## src/rtl/fetch_unit.sv

```systemverilog
// Instruction fetch unit: issues single-word reads, holds each fetched
// instruction until the downstream stage accepts it, and follows redirects.
module fetch_unit #(
    parameter logic [9:0] RESET_PC = 10'h000,
    localparam int unsigned PC_W   = 10,
    localparam int unsigned DATA_W = 32,
    localparam int unsigned CNT_W  = 16
) (
    input  logic              clk,
    input  logic              rst,
    input  logic              halt,
    input  logic              redirect_valid,
    input  logic [PC_W-1:0]   redirect_pc,
    output logic              mem_rd,
    output logic [PC_W-1:0]   mem_addr,
    input  logic [DATA_W-1:0] mem_rdata,
    output logic              instr_valid,
    input  logic              instr_ready,
    output logic [DATA_W-1:0] instr_out,
    output logic [PC_W-1:0]   instr_pc,
    output logic [CNT_W-1:0]  fetch_count
);

    typedef enum logic [1:0] {
        FETCH = 2'd0,
        WAIT  = 2'd1,
        VALID = 2'd2
    } state_t;

    localparam logic [PC_W-1:0] ALIGN_MASK = ~PC_W'(3);

    state_t          state;
    logic [PC_W-1:0] pc;
    logic [PC_W-1:0] pc_inc;
    logic [PC_W-1:0] redirect_tgt;
    logic            handshake;

    // Read request decodes straight from state so it leaves in the FETCH cycle.
    assign mem_rd       = (state == FETCH) && !halt;
    assign mem_addr     = pc;

    assign pc_inc       = pc + PC_W'(4);
    assign redirect_tgt = redirect_pc & ALIGN_MASK;
    assign handshake    = (state == VALID) && instr_valid && instr_ready;

    always_ff @(posedge clk) begin
        if (!rst) begin
            state       <= FETCH;
            pc          <= RESET_PC & ALIGN_MASK;
            instr_valid <= 1'b0;
            instr_out   <= '0;
            instr_pc    <= '0;
            fetch_count <= '0;
        end else begin
            // An accepted instruction counts even when a redirect lands with it.
            if (handshake && (fetch_count != '1)) begin
                fetch_count <= fetch_count + CNT_W'(1);
            end

            if (redirect_valid) begin
                pc          <= redirect_tgt;
                instr_valid <= 1'b0;
                state       <= FETCH;
            end else begin
                case (state)
                    FETCH: begin
                        if (!halt) begin
                            state <= WAIT;
                        end
                    end
                    WAIT: begin
                        instr_out   <= mem_rdata;
                        instr_pc    <= pc;
                        instr_valid <= 1'b1;
                        state       <= VALID;
                    end
                    VALID: begin
                        if (handshake) begin
                            pc          <= pc_inc;
                            instr_valid <= 1'b0;
                            state       <= FETCH;
                        end
                    end
                    default: begin
                        instr_valid <= 1'b0;
                        state       <= FETCH;
                    end
                endcase
            end
        end
    end

endmodule

```

## config.mk

```make
export PLATFORM = asap7
export DESIGN_NAME = fetch_unit
export DESIGN_NICKNAME = d
export VERILOG_FILES = /design/src/rtl/fetch_unit.sv
export SDC_FILE = /design/constraint.sdc
export NUM_CORES = 1
export LEC_CHECK = 0
export BUFFER_PORTS_ARGS = -buffer_cell BUFx2_ASAP7_75t_R
export CORE_ASPECT_RATIO = 1.25
export CORE_MARGIN = 0.5
export CORE_UTILIZATION = 46
export CORNER = TC
export CTS_BUF_LIST = BUFx8_ASAP7_75t_R BUFx16f_ASAP7_75t_R
export DETAILED_ROUTE_END_ITERATION = 8
export GPL_TIMING_DRIVEN = 1
export PLACE_DENSITY = 0.86
export SLEW_MARGIN = 5
export SYNTH_ARGS = -nofsm -noshare
export SYNTH_HDL_FRONTEND = slang
export SYNTH_SLANG_ARGS = --single-unit
```

## constraint.sdc

```tcl
# times in ps, capacitances in fF
create_clock -name clk -period 699 [get_ports clk]
set_clock_uncertainty 10 [all_clocks]
set_input_delay 139.8 -clock clk [delete_from_list [all_inputs] [get_ports clk]]
set_output_delay 139.8 -clock clk [all_outputs]
set_load 0.5 [all_outputs]
```

# After elaboration in Yosys (flattened, before gate mapping)
# Index checks and enable logic that the tools add are counted.
# totals
regBits	71
inputBits	47
output_inout_bits	70
wordCells	39
# classes
n_addsub	2
eq_ne	5
n_mux	8
bitwise_logic	3
reduce_logical	14
# ops
cell	n
2-to-1 mux 10 bit	3
adder 16 x 1 -> 16 bit (second input constant)	1
!= test 16 bit (second input constant)	1
adder 10 x 3 -> 10 bit (second input constant)	1
AND reduction 2 bit	5
case mux 2 bit (3 select lines)	1
logical AND 1 bit	4
2-to-1 mux 2 bit	2
!= test 2 bit (second input constant)	2
nonzero test 2 bit	2
NOT 1 bit	3
case mux 1 bit (3 select lines)	1
equality test 2 x 1 -> 1 bit (second input constant)	1
equality test 2 bit (second input constant)	1
logical NOT 2 bit	1
OR reduction 2 bit	1
logical NOT 1 bit	1
2-to-1 mux 1 bit	1

# Depth between registers and ports, before layout
# Gate-level depths: netlist (run 1).
# logic_depth
depth_word	6
depth_mapped	7
depth_no_buf	5

# Least setup slack after synthesis (run 1)
# Ideal clock, no wire load.
# synth_path
path_kind	input to register
start	in instr_ready
end	reg pc[5] (netlist: mem_addr[5])
setup_ps	19.8
arrival_time_ps	315.2
t_required_ps	669.2
path_slack_ps	354.0
cell_stages	6
n_path_buf	1
path_cell_list	INVx1 > OR4x1 > BUFx2 > OR3x1 > XNOR2x2 > AO21x1
# synth_via
elab_chain_len	3
# synth_lines
item	line_no	source
start, declared	18	input logic instr_ready,
logical AND 1 bit	44	assign handshake = (state == VALID) && instr_valid && instr_ready;
nonzero test 2 bit (no source line)	--	
AND reduction 2 bit (no source line)	--	
end signal, assigned	49	pc <= RESET_PC & ALIGN_MASK;
end signal, assigned	61	pc <= redirect_tgt;
end signal, assigned	79	pc <= pc_inc;
end, declared	33	logic [PC_W-1:0] pc;
# No other way between the ends.
# A chain may end at the register's enable or synchronous reset.

# Worst setup path after layout (run 1)
# layout_path
start	in halt
end	out mem_rd
# layout_via
elab_chain_len	2
# layout_lines
item	line_no	source
start, declared	11	input logic halt,
logical NOT 1 bit	--	
logical AND 1 bit	39	assign mem_rd = (state == FETCH) && !halt;
end, declared	14	output logic mem_rd,
# No other way between the ends.

==> reports/results.ini, run 1 <==
[synthesis]
avgSynthCellArea_um2 = 0.1266
ys_seq_elements = 67
syn_inst = 342
yosysSeqAreaShare_pct = 45.13
synth_cell_types = 26
synthesis.area_um2 = 43.29
synth_warnings = 1

[detailed_routing]
wl_m3_um = 362
via_per_inst = 6.000
ant_nets = 0
post_drt_wl_per_cell_um = 1.466
dr_wl_m4_um = 86
drc_errors = 0
drt_pass1_iterations = 3
m2_length_um = 285
vias = 3168
drtIter0Drc = 47
finalWirelength_um = 774

[finish]
finalInstanceArea_um2 = 54.53
nFillCells = 505
n_antenna_cell = 0
post-route-util_pct = 58.80
drive_above_1_share_pct = 46.43
syn2layout_area_growth_pct = 25.97
layout.nets = 490

[grt]
grt_max_degree = 81
grt_pass1_wl_um = 1270
overflow = 0
grt_pass1_vias = 3054
grt_usage_pct = 8.759

[timing]
fmax_ghz = 2.795
tns_ps = 0
hold_viol_final = 0
period_share_pct = 51.18
final-setup-viol-count = 0
slew_viol_final = 0
rsz0062_at_grt = no
tightest_slew_ps = 264.1
relSlewSlack_pct = 17.47
min_period_ps = 357.8
timing.hold.ws_ps = 52.05

[die]
die_area_um2 = 114.6
start_util_pct = 46.68
core-area_um2 = 92.73
io_pins = 117
die_w_um = 9.676
rows = 40
die_h_um = 11.85

[clock_network]
path_clk_slew_ps = 16
cts_hold_buf = 0
post_cts.repair.setup_buffers = 0
numCtsBuffers = 9
cts.root.buffer_cell = BUFx8
cts_max_level = 3
cts_resized = 0
clock_sinks = 67
cts_tree = built
clock_path_buffers = 2
clk_latency_ps = 52

[setup_path]
slowest_stage = AND3x1
cp.required_ps = 549
arrival_ps = 208
cp-end-kind = primary output
cp_max_fo = 2
worstPathCellList = BUFx2 -> INVx1 -> AND3x1 -> BUFx2
startpoint_type = primary input
crit_type = in -> out
crit_top_cell = BUFx2
crit_path_max_incr_delay_ps = 26

[flow_run]
max-cap-violations = 0

[power_and_ir_drop]
power.density_nw_per_um2 = 4631
leakage_nw = 52.22
ir_drop_uv = 1368

[place]
place.gp.congestion = 0.5297
hpwlAfterDp_um = 570.1
place_area_um2 = 51.96
port-buffer-count = 110

[status]
status = completed

[hold_path]
min_path_type = reg -> reg

[area by class of cell]
cell class,instances,area (um^2),share of cell area [%]
clock inverters,5,0.3499,0.6417
flip-flops and latches,67,19.54,35.83
inverters,71,3.106,5.695
repair buffers,111,8.106,14.87
tie cells,4,0.1750,0.3209
multi-input cells,179,18.71,34.30
clock buffers,11,2.216,4.064
well taps,80,2.333,4.278
[registers in the layout, indices dropped and copies added (netlist names)]
register,cells
instr_out,32
fetch_count,16
instr_pc,8
mem_addr,8
state,2
instr_valid,1
[routing by layer]
| metal | up-vias | track usage, % | share of wire (%) |
|---|---|---|---|
| M4 | 69 | 2.593 | 11 |
| M2 | 1597 | 19.47 | 37 |
| M1 | 1306 | - | - |
| M7 | - | 0 | 0 |
| M6 | 0 | 0 | 0 |
| M3 | 196 | 16.93 | 47 |
| M5 | 0 | 4.147 | 5.0 |
[Yosys cell counts, drive strengths merged]
| cell type | number | area (um^2) |
|---|---|---|
| INV | 71 | 3.106 |
| DFFHQN | 67 | 19.54 |
| OA211 | 51 | 5.949 |
| NAND2 | 41 | 3.587 |
| BUF | 24 | 1.895 |
| AND2 | 12 | 1.050 |
| OAI21 | 12 | 1.400 |
| OR3 | 12 | 1.050 |
| OR4 | 9 | 0.9185 |
| XNOR2 | 9 | 1.473 |
| AND3 | 7 | 0.6269 |
| AO21 | 7 | 0.6124 |
| OR2 | 6 | 0.5249 |
| OA21 | 3 | 0.3062 |
| OR5 | 3 | 0.3645 |
| NOR2 | 2 | 0.1750 |
| AND4 | 1 | 0.1021 |
| AO32 | 1 | 0.1166 |
| AOI211 | 1 | 0.1750 |
| AOI21 | 1 | 0.1166 |
| NOR3 | 1 | 0.1604 |
| TIELO | 1 | 0.04374 |
[per-stage QoR]
step | instances | total power, W | worst slack (ps)
2_1_floorplan | 345 | 0.0001377 | 354.0
3_3_place_gp | 512 | 0.0001457 | 289.1
3_5_place_dp | 512 | 0.0001459 | 286.4
4_1_cts | 528 | 0.0002537 | 341.4
5_1_grt | 528 | 0.0002590 | 338.0
6_report | 528 | 0.0002525 | 341.2
[cells by family (layout without fill, tap and decap cells)]
logic type             after synthesis  count (layout)  synth area share [%]
other                                1               4                0.1010
flip-flops                          67              67                 45.13
XOR/XNOR                             9               9                 3.402
AO/OA/AOI/OAI                       76              76                 20.04
buffers and inverters               95             198                 11.55
AND/OR/NAND/NOR                     94              94                 19.77
[path summary, 6_finish.rpt]
check / from / endpoint / slack, ps / cells after the start
max: halt / mem_rd / 341 / 4
min: fetch_count[15] / fetch_count[15] / 52 / 1
max reg2reg: fetch_count[0] / fetch_count[15] / 363 / 5
min reg2reg: fetch_count[15] / fetch_count[15] / 52 / 1
[critical path: cells and delay by family]
kind                   cells  cell delay [ps]
AND/OR/NAND/NOR            1               26
buffers and inverters      3               42
[layout by cell type (no fill, tap or decap), types with 4 or more instances in the layout]
master	instances
DFFHQNx1	67
OR2x2	6
INVx1	71
BUFx8	9
BUFx2	110
XNOR2x2	7
AND3x1	6
TIELOx1	4
OR4x1	9
OAI21x1	12
AO21x1	7
AND2x2	12
NAND2x1	41
OR3x1	12
OA211x2	51
[report_power, final]
group | internal (W) | switching [W] | total [W]
Sequential | 0.000118 | 0.00000241 | 0.000121
Clock | 0.0000655 | 0.0000446 | 0.000110
Combinational | 0.0000126 | 0.00000892 | 0.0000216
Note: power is estimated with default switching activity, not from simulation.
==> run 2, diff against run 1 <==
- clock period: 699 -> 375 ps (I/O delays scaled with it)
==> run 2 against run 1 <==
Effect of this change: flip-flop and latch count did not move; sequential power rose by 87%; worst hold slack got worse by 8.2 ps; combinational power rose by 85%; die area did not move; clock power rose by 72%; clock-buffer cell count did not move; cell count rose by 0.57%; core utilization rose by 0.13 points; sequential share of layout area fell by 0.076 points.
==> reports/results.ini, run 2 (same netlist as run 1, synthesis figures left out) <==
[timing]
min_period_ps = 327.7
timing.hold.ws_ps = 43.88  ; -8.177 ps
relSlewSlack_pct = 50.17  ; +33 points
slew_viol_final = 0  ; unchanged
rsz0062_at_grt = no
hold_viol_final = 0  ; unchanged
final-setup-viol-count = 0  ; unchanged
fin_ws_ps = 47.29  ; -293.9 ps
tns_ps = 0  ; unchanged
tightest_slew_ps = 159.4  ; -104.7 ps
period_share_pct = 87.39
fmax_ghz = 3.051

[place]
place.gp.congestion = 0.5352  ; +1.0%
port-buffer-count = 110  ; unchanged
dp_slack_ps = 46.40  ; -240.0 ps
hpwlAfterDp_um = 582.3  ; +2.1%

[setup_path]
crit_type = reg -> reg
cp_max_fo = 9  ; +7
cp.required_ps = 404  ; -146 ps
rr_startpoint = fetch_count[1]
startpoint_type = flop
arrival_ps = 356  ; +148 ps
cp-end-kind = flop
crit_path_max_incr_delay_ps = 71  ; +45 ps
slowest_stage = OR4x1
cp-startpoint = fetch_count[1]
worstPathCellList = OR4x1 -> OR3x1 -> OR4x1 -> OR4x1 -> OAI21x1
crit_top_cell = OR4x1

[clock_network]
clock_sinks = 67  ; unchanged
clk_latency_ps = 52  ; about the same
cts_hold_buf = 0  ; unchanged
cts_tree = built
cts.root.buffer_cell = BUFx8
path_clk_slew_ps = 16  ; about the same
cts_max_level = 3  ; unchanged
clock_path_buffers = 2  ; unchanged
numCtsBuffers = 9  ; unchanged
post_cts.repair.setup_buffers = 0  ; unchanged
cts_resized = 0  ; unchanged

[finish]
nFillCells = 498  ; -1.4%
drive_above_1_share_pct = 46.56  ; +0.13 points
layout_commonest_cell = BUFx2
regMostFlops = instr_out
largest_reg_flops = 32  ; unchanged
post-route-util_pct = 58.93  ; +0.13 points
multi_input_area_um2 = 18.71  ; unchanged
final_cell_mix = BUFx2, INVx1, DFFHQNx1
syn2layout_area_growth_pct = 26.24
n_antenna_cell = 0  ; unchanged
reg_top3 = instr_out x32, fetch_count x16
register_area_um2 = 19.54  ; unchanged
layout.nets = 493  ; +0.61%

[die]
io_pins = 117  ; unchanged
die_area_um2 = 114.6  ; unchanged
die_w_um = 9.676  ; unchanged
rows = 40  ; unchanged
start_util_pct = 46.68  ; unchanged
core-area_um2 = 92.73  ; unchanged
die_h_um = 11.85  ; unchanged

[grt]
grt_usage_pct = 8.766  ; about the same
grt_pass1_vias = 3090  ; +1.2%
grt_max_degree = 81  ; unchanged
overflow = 0  ; unchanged
grt_pass1_wl_um = 1281  ; +0.87%

[detailed_routing]
drtIter0Drc = 64  ; +36%
via_per_inst = 6.008  ; +0.13%
ant_nets = 0  ; unchanged
finalWirelength_um = 784  ; +1.3%
vias = 3190  ; +0.69%
post_drt_wl_per_cell_um = 1.476  ; +0.72%
drc_errors = 0  ; unchanged
drt_pass1_iterations = 3  ; unchanged

[flow_run]
max-cap-violations = 0  ; unchanged

[hold_path]
min_path_type = in -> reg
hold_start = mem_rdata[29]

[power_and_ir_drop]
power.density_nw_per_um2 = 8322  ; +80%
leakage_nw = 52.55  ; +0.64%
ir_drop_uv = 3455  ; +150%

[status]
status = completed

## run 2: cell count changes in the layout (fill, tap and decap cells not counted)
cell	before	now
BUFx6f	0	1
BUFx8	9	10
INVx1	71	72
BUFx16f	2	1
INVx5	1	0
BUFx3	1	3
## run 2: path summary, 6_finish.rpt
kind | end | slack, ps | cells past startpoint
worst max register to register | fetch_count[15] | 47 | 5
worst min register to register | fetch_count[15] | 52 | 1
worst max-delay path | fetch_count[15] | 47 | 5
worst min-delay path | instr_out[29] | 44 | 2
## run 2: metrics by stage
| step | total power (W) | std cells | cell area, um^2 |
|---|---|---|---|
| global placement | 0.0002714 | 515 | 52.28 |
| detailed placement | 0.0002720 | 515 | 52.28 |
| global route | 0.0004669 | 531 | 54.65 |
| CTS | 0.0004580 | 531 | 54.65 |
| finish | 0.0004548 | 531 | 54.65 |
| floorplan | 0.0002567 | 345 | 43.42 |
## run 2: final cells by class
cell class,instances,share of cell area [%]
multi-input combinational,179,34.23
sequential,67,35.75
timing repair buffer,114,15.42
clock inverter,5,0.5336
clock buffer,11,3.789
tap,80,4.269
tie,4,0.3202
inverter,71,5.683
## run 2: worst max-delay path, delay by kind of cell (launching register included)
family / cells / cell delay, ps
AO/OA/AOI/OAI: 1 / 10
flip-flops: 1 / 66
AND/OR/NAND/NOR: 4 / 226
## run 2: per-layer routing
metal  track usage, %  wire, um
M7                  0         0
M4              3.407        98
M2              19.38       278
M3              17.20       374
M6                  0         0
M5              3.110        34
## run 2: where the power goes
| part | switching [W] | leakage, nW | total (W) | internal [W] |
|---|---|---|---|---|
| clock network | 0.0000777 | 3.15 | 0.000189 | 0.000112 |
| logic | 0.0000166 | 34.6 | 0.0000399 | 0.0000233 |
| registers | 0.00000458 | 14.8 | 0.000226 | 0.000221 |
| total | 0.0000989 | 52.6 | 0.000455 | 0.000356 |
==> run 3, diff against run 2 <==
- CELL_PAD_IN_SITES_DETAIL_PLACEMENT: default -> 1
- CELL_PAD_IN_SITES_GLOBAL_PLACEMENT: default -> 1
- CORE_UTILIZATION: 46 -> 35
- PLACE_DENSITY: 0.86 -> 0.89
- clock period: 375 -> 300 ps (I/O delays scaled with it)
==> run 3 against run 2 <==
Effect of this change: critical path depth did not move; design area rose by 3.0%; non-clock buffer count rose by 17; first-iteration DRC count fell by 28%; register-to-register slack got worse by 39 ps; maximum frequency rose by 12%; flip-flop and latch count did not move; worst hold slack got worse by 15 ps; clock power rose by 15%; sequential power rose by 24%; critical endpoint is now fetch_count[14].
==> reports/results.ini, run 3 (same netlist as run 1, synthesis figures left out) <==
[detailed_routing]
finalWirelength_um = 924  ; +18%
post_drt_wl_per_cell_um = 1.656  ; +12%
ant_nets = 0  ; unchanged
vias = 3301  ; +3.5%
drt_pass1_iterations = 4  ; +1
drc_errors = 0  ; unchanged
drtIter0Drc = 46  ; -28%
via_per_inst = 5.916  ; -1.5%

[finish]
layout.nets = 510  ; +3.4%
register_area_um2 = 19.54  ; unchanged
drive_above_1_share_pct = 48.50  ; +1.9 points
finalInstanceArea_um2 = 56.29  ; +3.0%
syn2layout_area_growth_pct = 30.04
n_antenna_cell = 0  ; unchanged
layout_commonest_cell = BUFx2
regMostFlops = instr_out
reg_top3 = instr_out x32, fetch_count x16
nFillCells = 827  ; +66%
largest_reg_flops = 32  ; unchanged
final_cell_mix = BUFx2, INVx1, DFFHQNx1
multi_input_area_um2 = 18.71  ; unchanged

[setup_path]
crit_type = reg -> reg
worstPathCellList = OR5x2 -> OR5x1 -> OR4x1 -> XNOR2x2 -> AND2x2
cp.required_ps = 331  ; -72 ps
rr_startpoint = fetch_count[11]
cp-end-kind = flop
worst-path-buf-inv = 0  ; unchanged
arrival_ps = 323  ; -33 ps
rrSetupSlack_ps = 8  ; -39 ps
crit_path_max_incr_delay_ps = 68  ; -3 ps
startpoint_type = flop
cp_top_family = simple AND/OR/NAND/NOR gates
r2r_cells = 5  ; unchanged
slowest_stage = OR5x2
r2r_end = fetch_count[14]
cp_max_fo = 5  ; -4
cp-startpoint = fetch_count[11]

[clock_network]
cts_hold_buf = 0  ; unchanged
post_cts.repair.setup_buffers = 0  ; unchanged
cts_resized = 0  ; unchanged
cts_tree = built
clock_sinks = 67  ; unchanged
path_clk_slew_ps = 16  ; about the same
numCtsBuffers = 9  ; unchanged
clock_path_buffers = 2  ; unchanged
clk_latency_ps = 53  ; about the same
cts_max_level = 3  ; unchanged
cts.root.buffer_cell = BUFx8

[place]
place.gp.congestion = 0.5464  ; +2.1%
hpwlAfterDp_um = 718.7  ; +23%
place_area_um2 = 54.18  ; +3.6%
port-buffer-count = 110  ; unchanged

[power_and_ir_drop]
power.density_nw_per_um2 = 9775  ; +17%
leakage_nw = 55.70  ; +6.0%
ir_drop_uv = 3156  ; -8.7%

[timing]
tightest_slew_ps = 94.12  ; -65.33 ps
slew_viol_final = 0  ; unchanged
min_period_ps = 291.9  ; -35.81 ps
timing.hold.ws_ps = 28.51  ; -15.37 ps
fmax_ghz = 3.426  ; +12%
tns_ps = 0  ; unchanged
period_share_pct = 97.30  ; +9.9 points
rsz0062_at_grt = no
relSlewSlack_pct = 70.59  ; +20 points
final-setup-viol-count = 0  ; unchanged
hold_viol_final = 0  ; unchanged

[hold_path]
min_to = instr_out[21]
min_path_type = in -> reg
hold_depth = 2  ; unchanged
hold_start = mem_rdata[21]

[die]
die_area_um2 = 147.1  ; +28%
die_w_um = 10.95  ; +13%
start_util_pct = 36.05  ; -11 points
io_pins = 117  ; unchanged
rows = 45  ; +13%
die_h_um = 13.43  ; +13%
core-area_um2 = 120.1  ; +29%

[grt]
grt_pass1_wl_um = 1512  ; +18%
grt_pass1_vias = 3404  ; +10%
grt_usage_pct = 7.893  ; -0.87 points
grt_max_degree = 44  ; -46%
overflow = 0  ; unchanged

[status]
status = completed

[flow_run]
max-cap-violations = 0  ; unchanged

[run 3: where the power goes]
part	total (W)	switching (W)	internal [W]
combinational	0.0000519	0.0000218	0.0000300
clock	0.000217	0.000105	0.000112
sequential	0.000281	0.00000564	0.000276
total	0.000550	0.000133	0.000417
[run 3: metal layers]
metal  wire length [um]  vias up  GRT usage (%)
M1                    -     1346              -
M2                  346     1711          15.81
M3                  457      175          16.50
M4                   73       69          2.845
M5                   47        0          3.159
M6                    0        0              0
M7                    0        -              0
[run 3: final cells by class]
type | count | area share [%]
timing repair buffer | 131 | 17.82
clock buffer | 9 | 2.797
clock inverter | 7 | 0.9583
inverter | 71 | 5.517
sequential | 67 | 34.71
multi-input combinational | 179 | 33.23
tie | 4 | 0.3108
tap | 90 | 4.662
[run 3: worst max-delay path by stage]
| stage | endpoint | slack, ps | depth (start not counted) |
|---|---|---|---|
| after floorplan | fetch_count[15] | -8 | 7 |
| after global placement | mem_addr[9] | 8 | 7 |
| after global routing | fetch_count[14] | 2 | 5 |
| final | fetch_count[14] | 8 | 5 |
| after detailed placement | mem_addr[9] | 6 | 7 |
| after CTS | fetch_count[14] | 8 | 5 |
[run 3: through the flow]
step	power [W]	worst slack (ps)	std cells	utilization (%)
after floorplan	0.0003209	-8.371	345	-
after global placement	0.0003409	7.952	542	45.12
after detailed placement	0.0003421	5.848	542	45.12
after CTS	0.0005555	8.235	558	46.89
after global routing	0.0005659	2.198	558	46.89
final	0.0005503	8.102	558	46.89
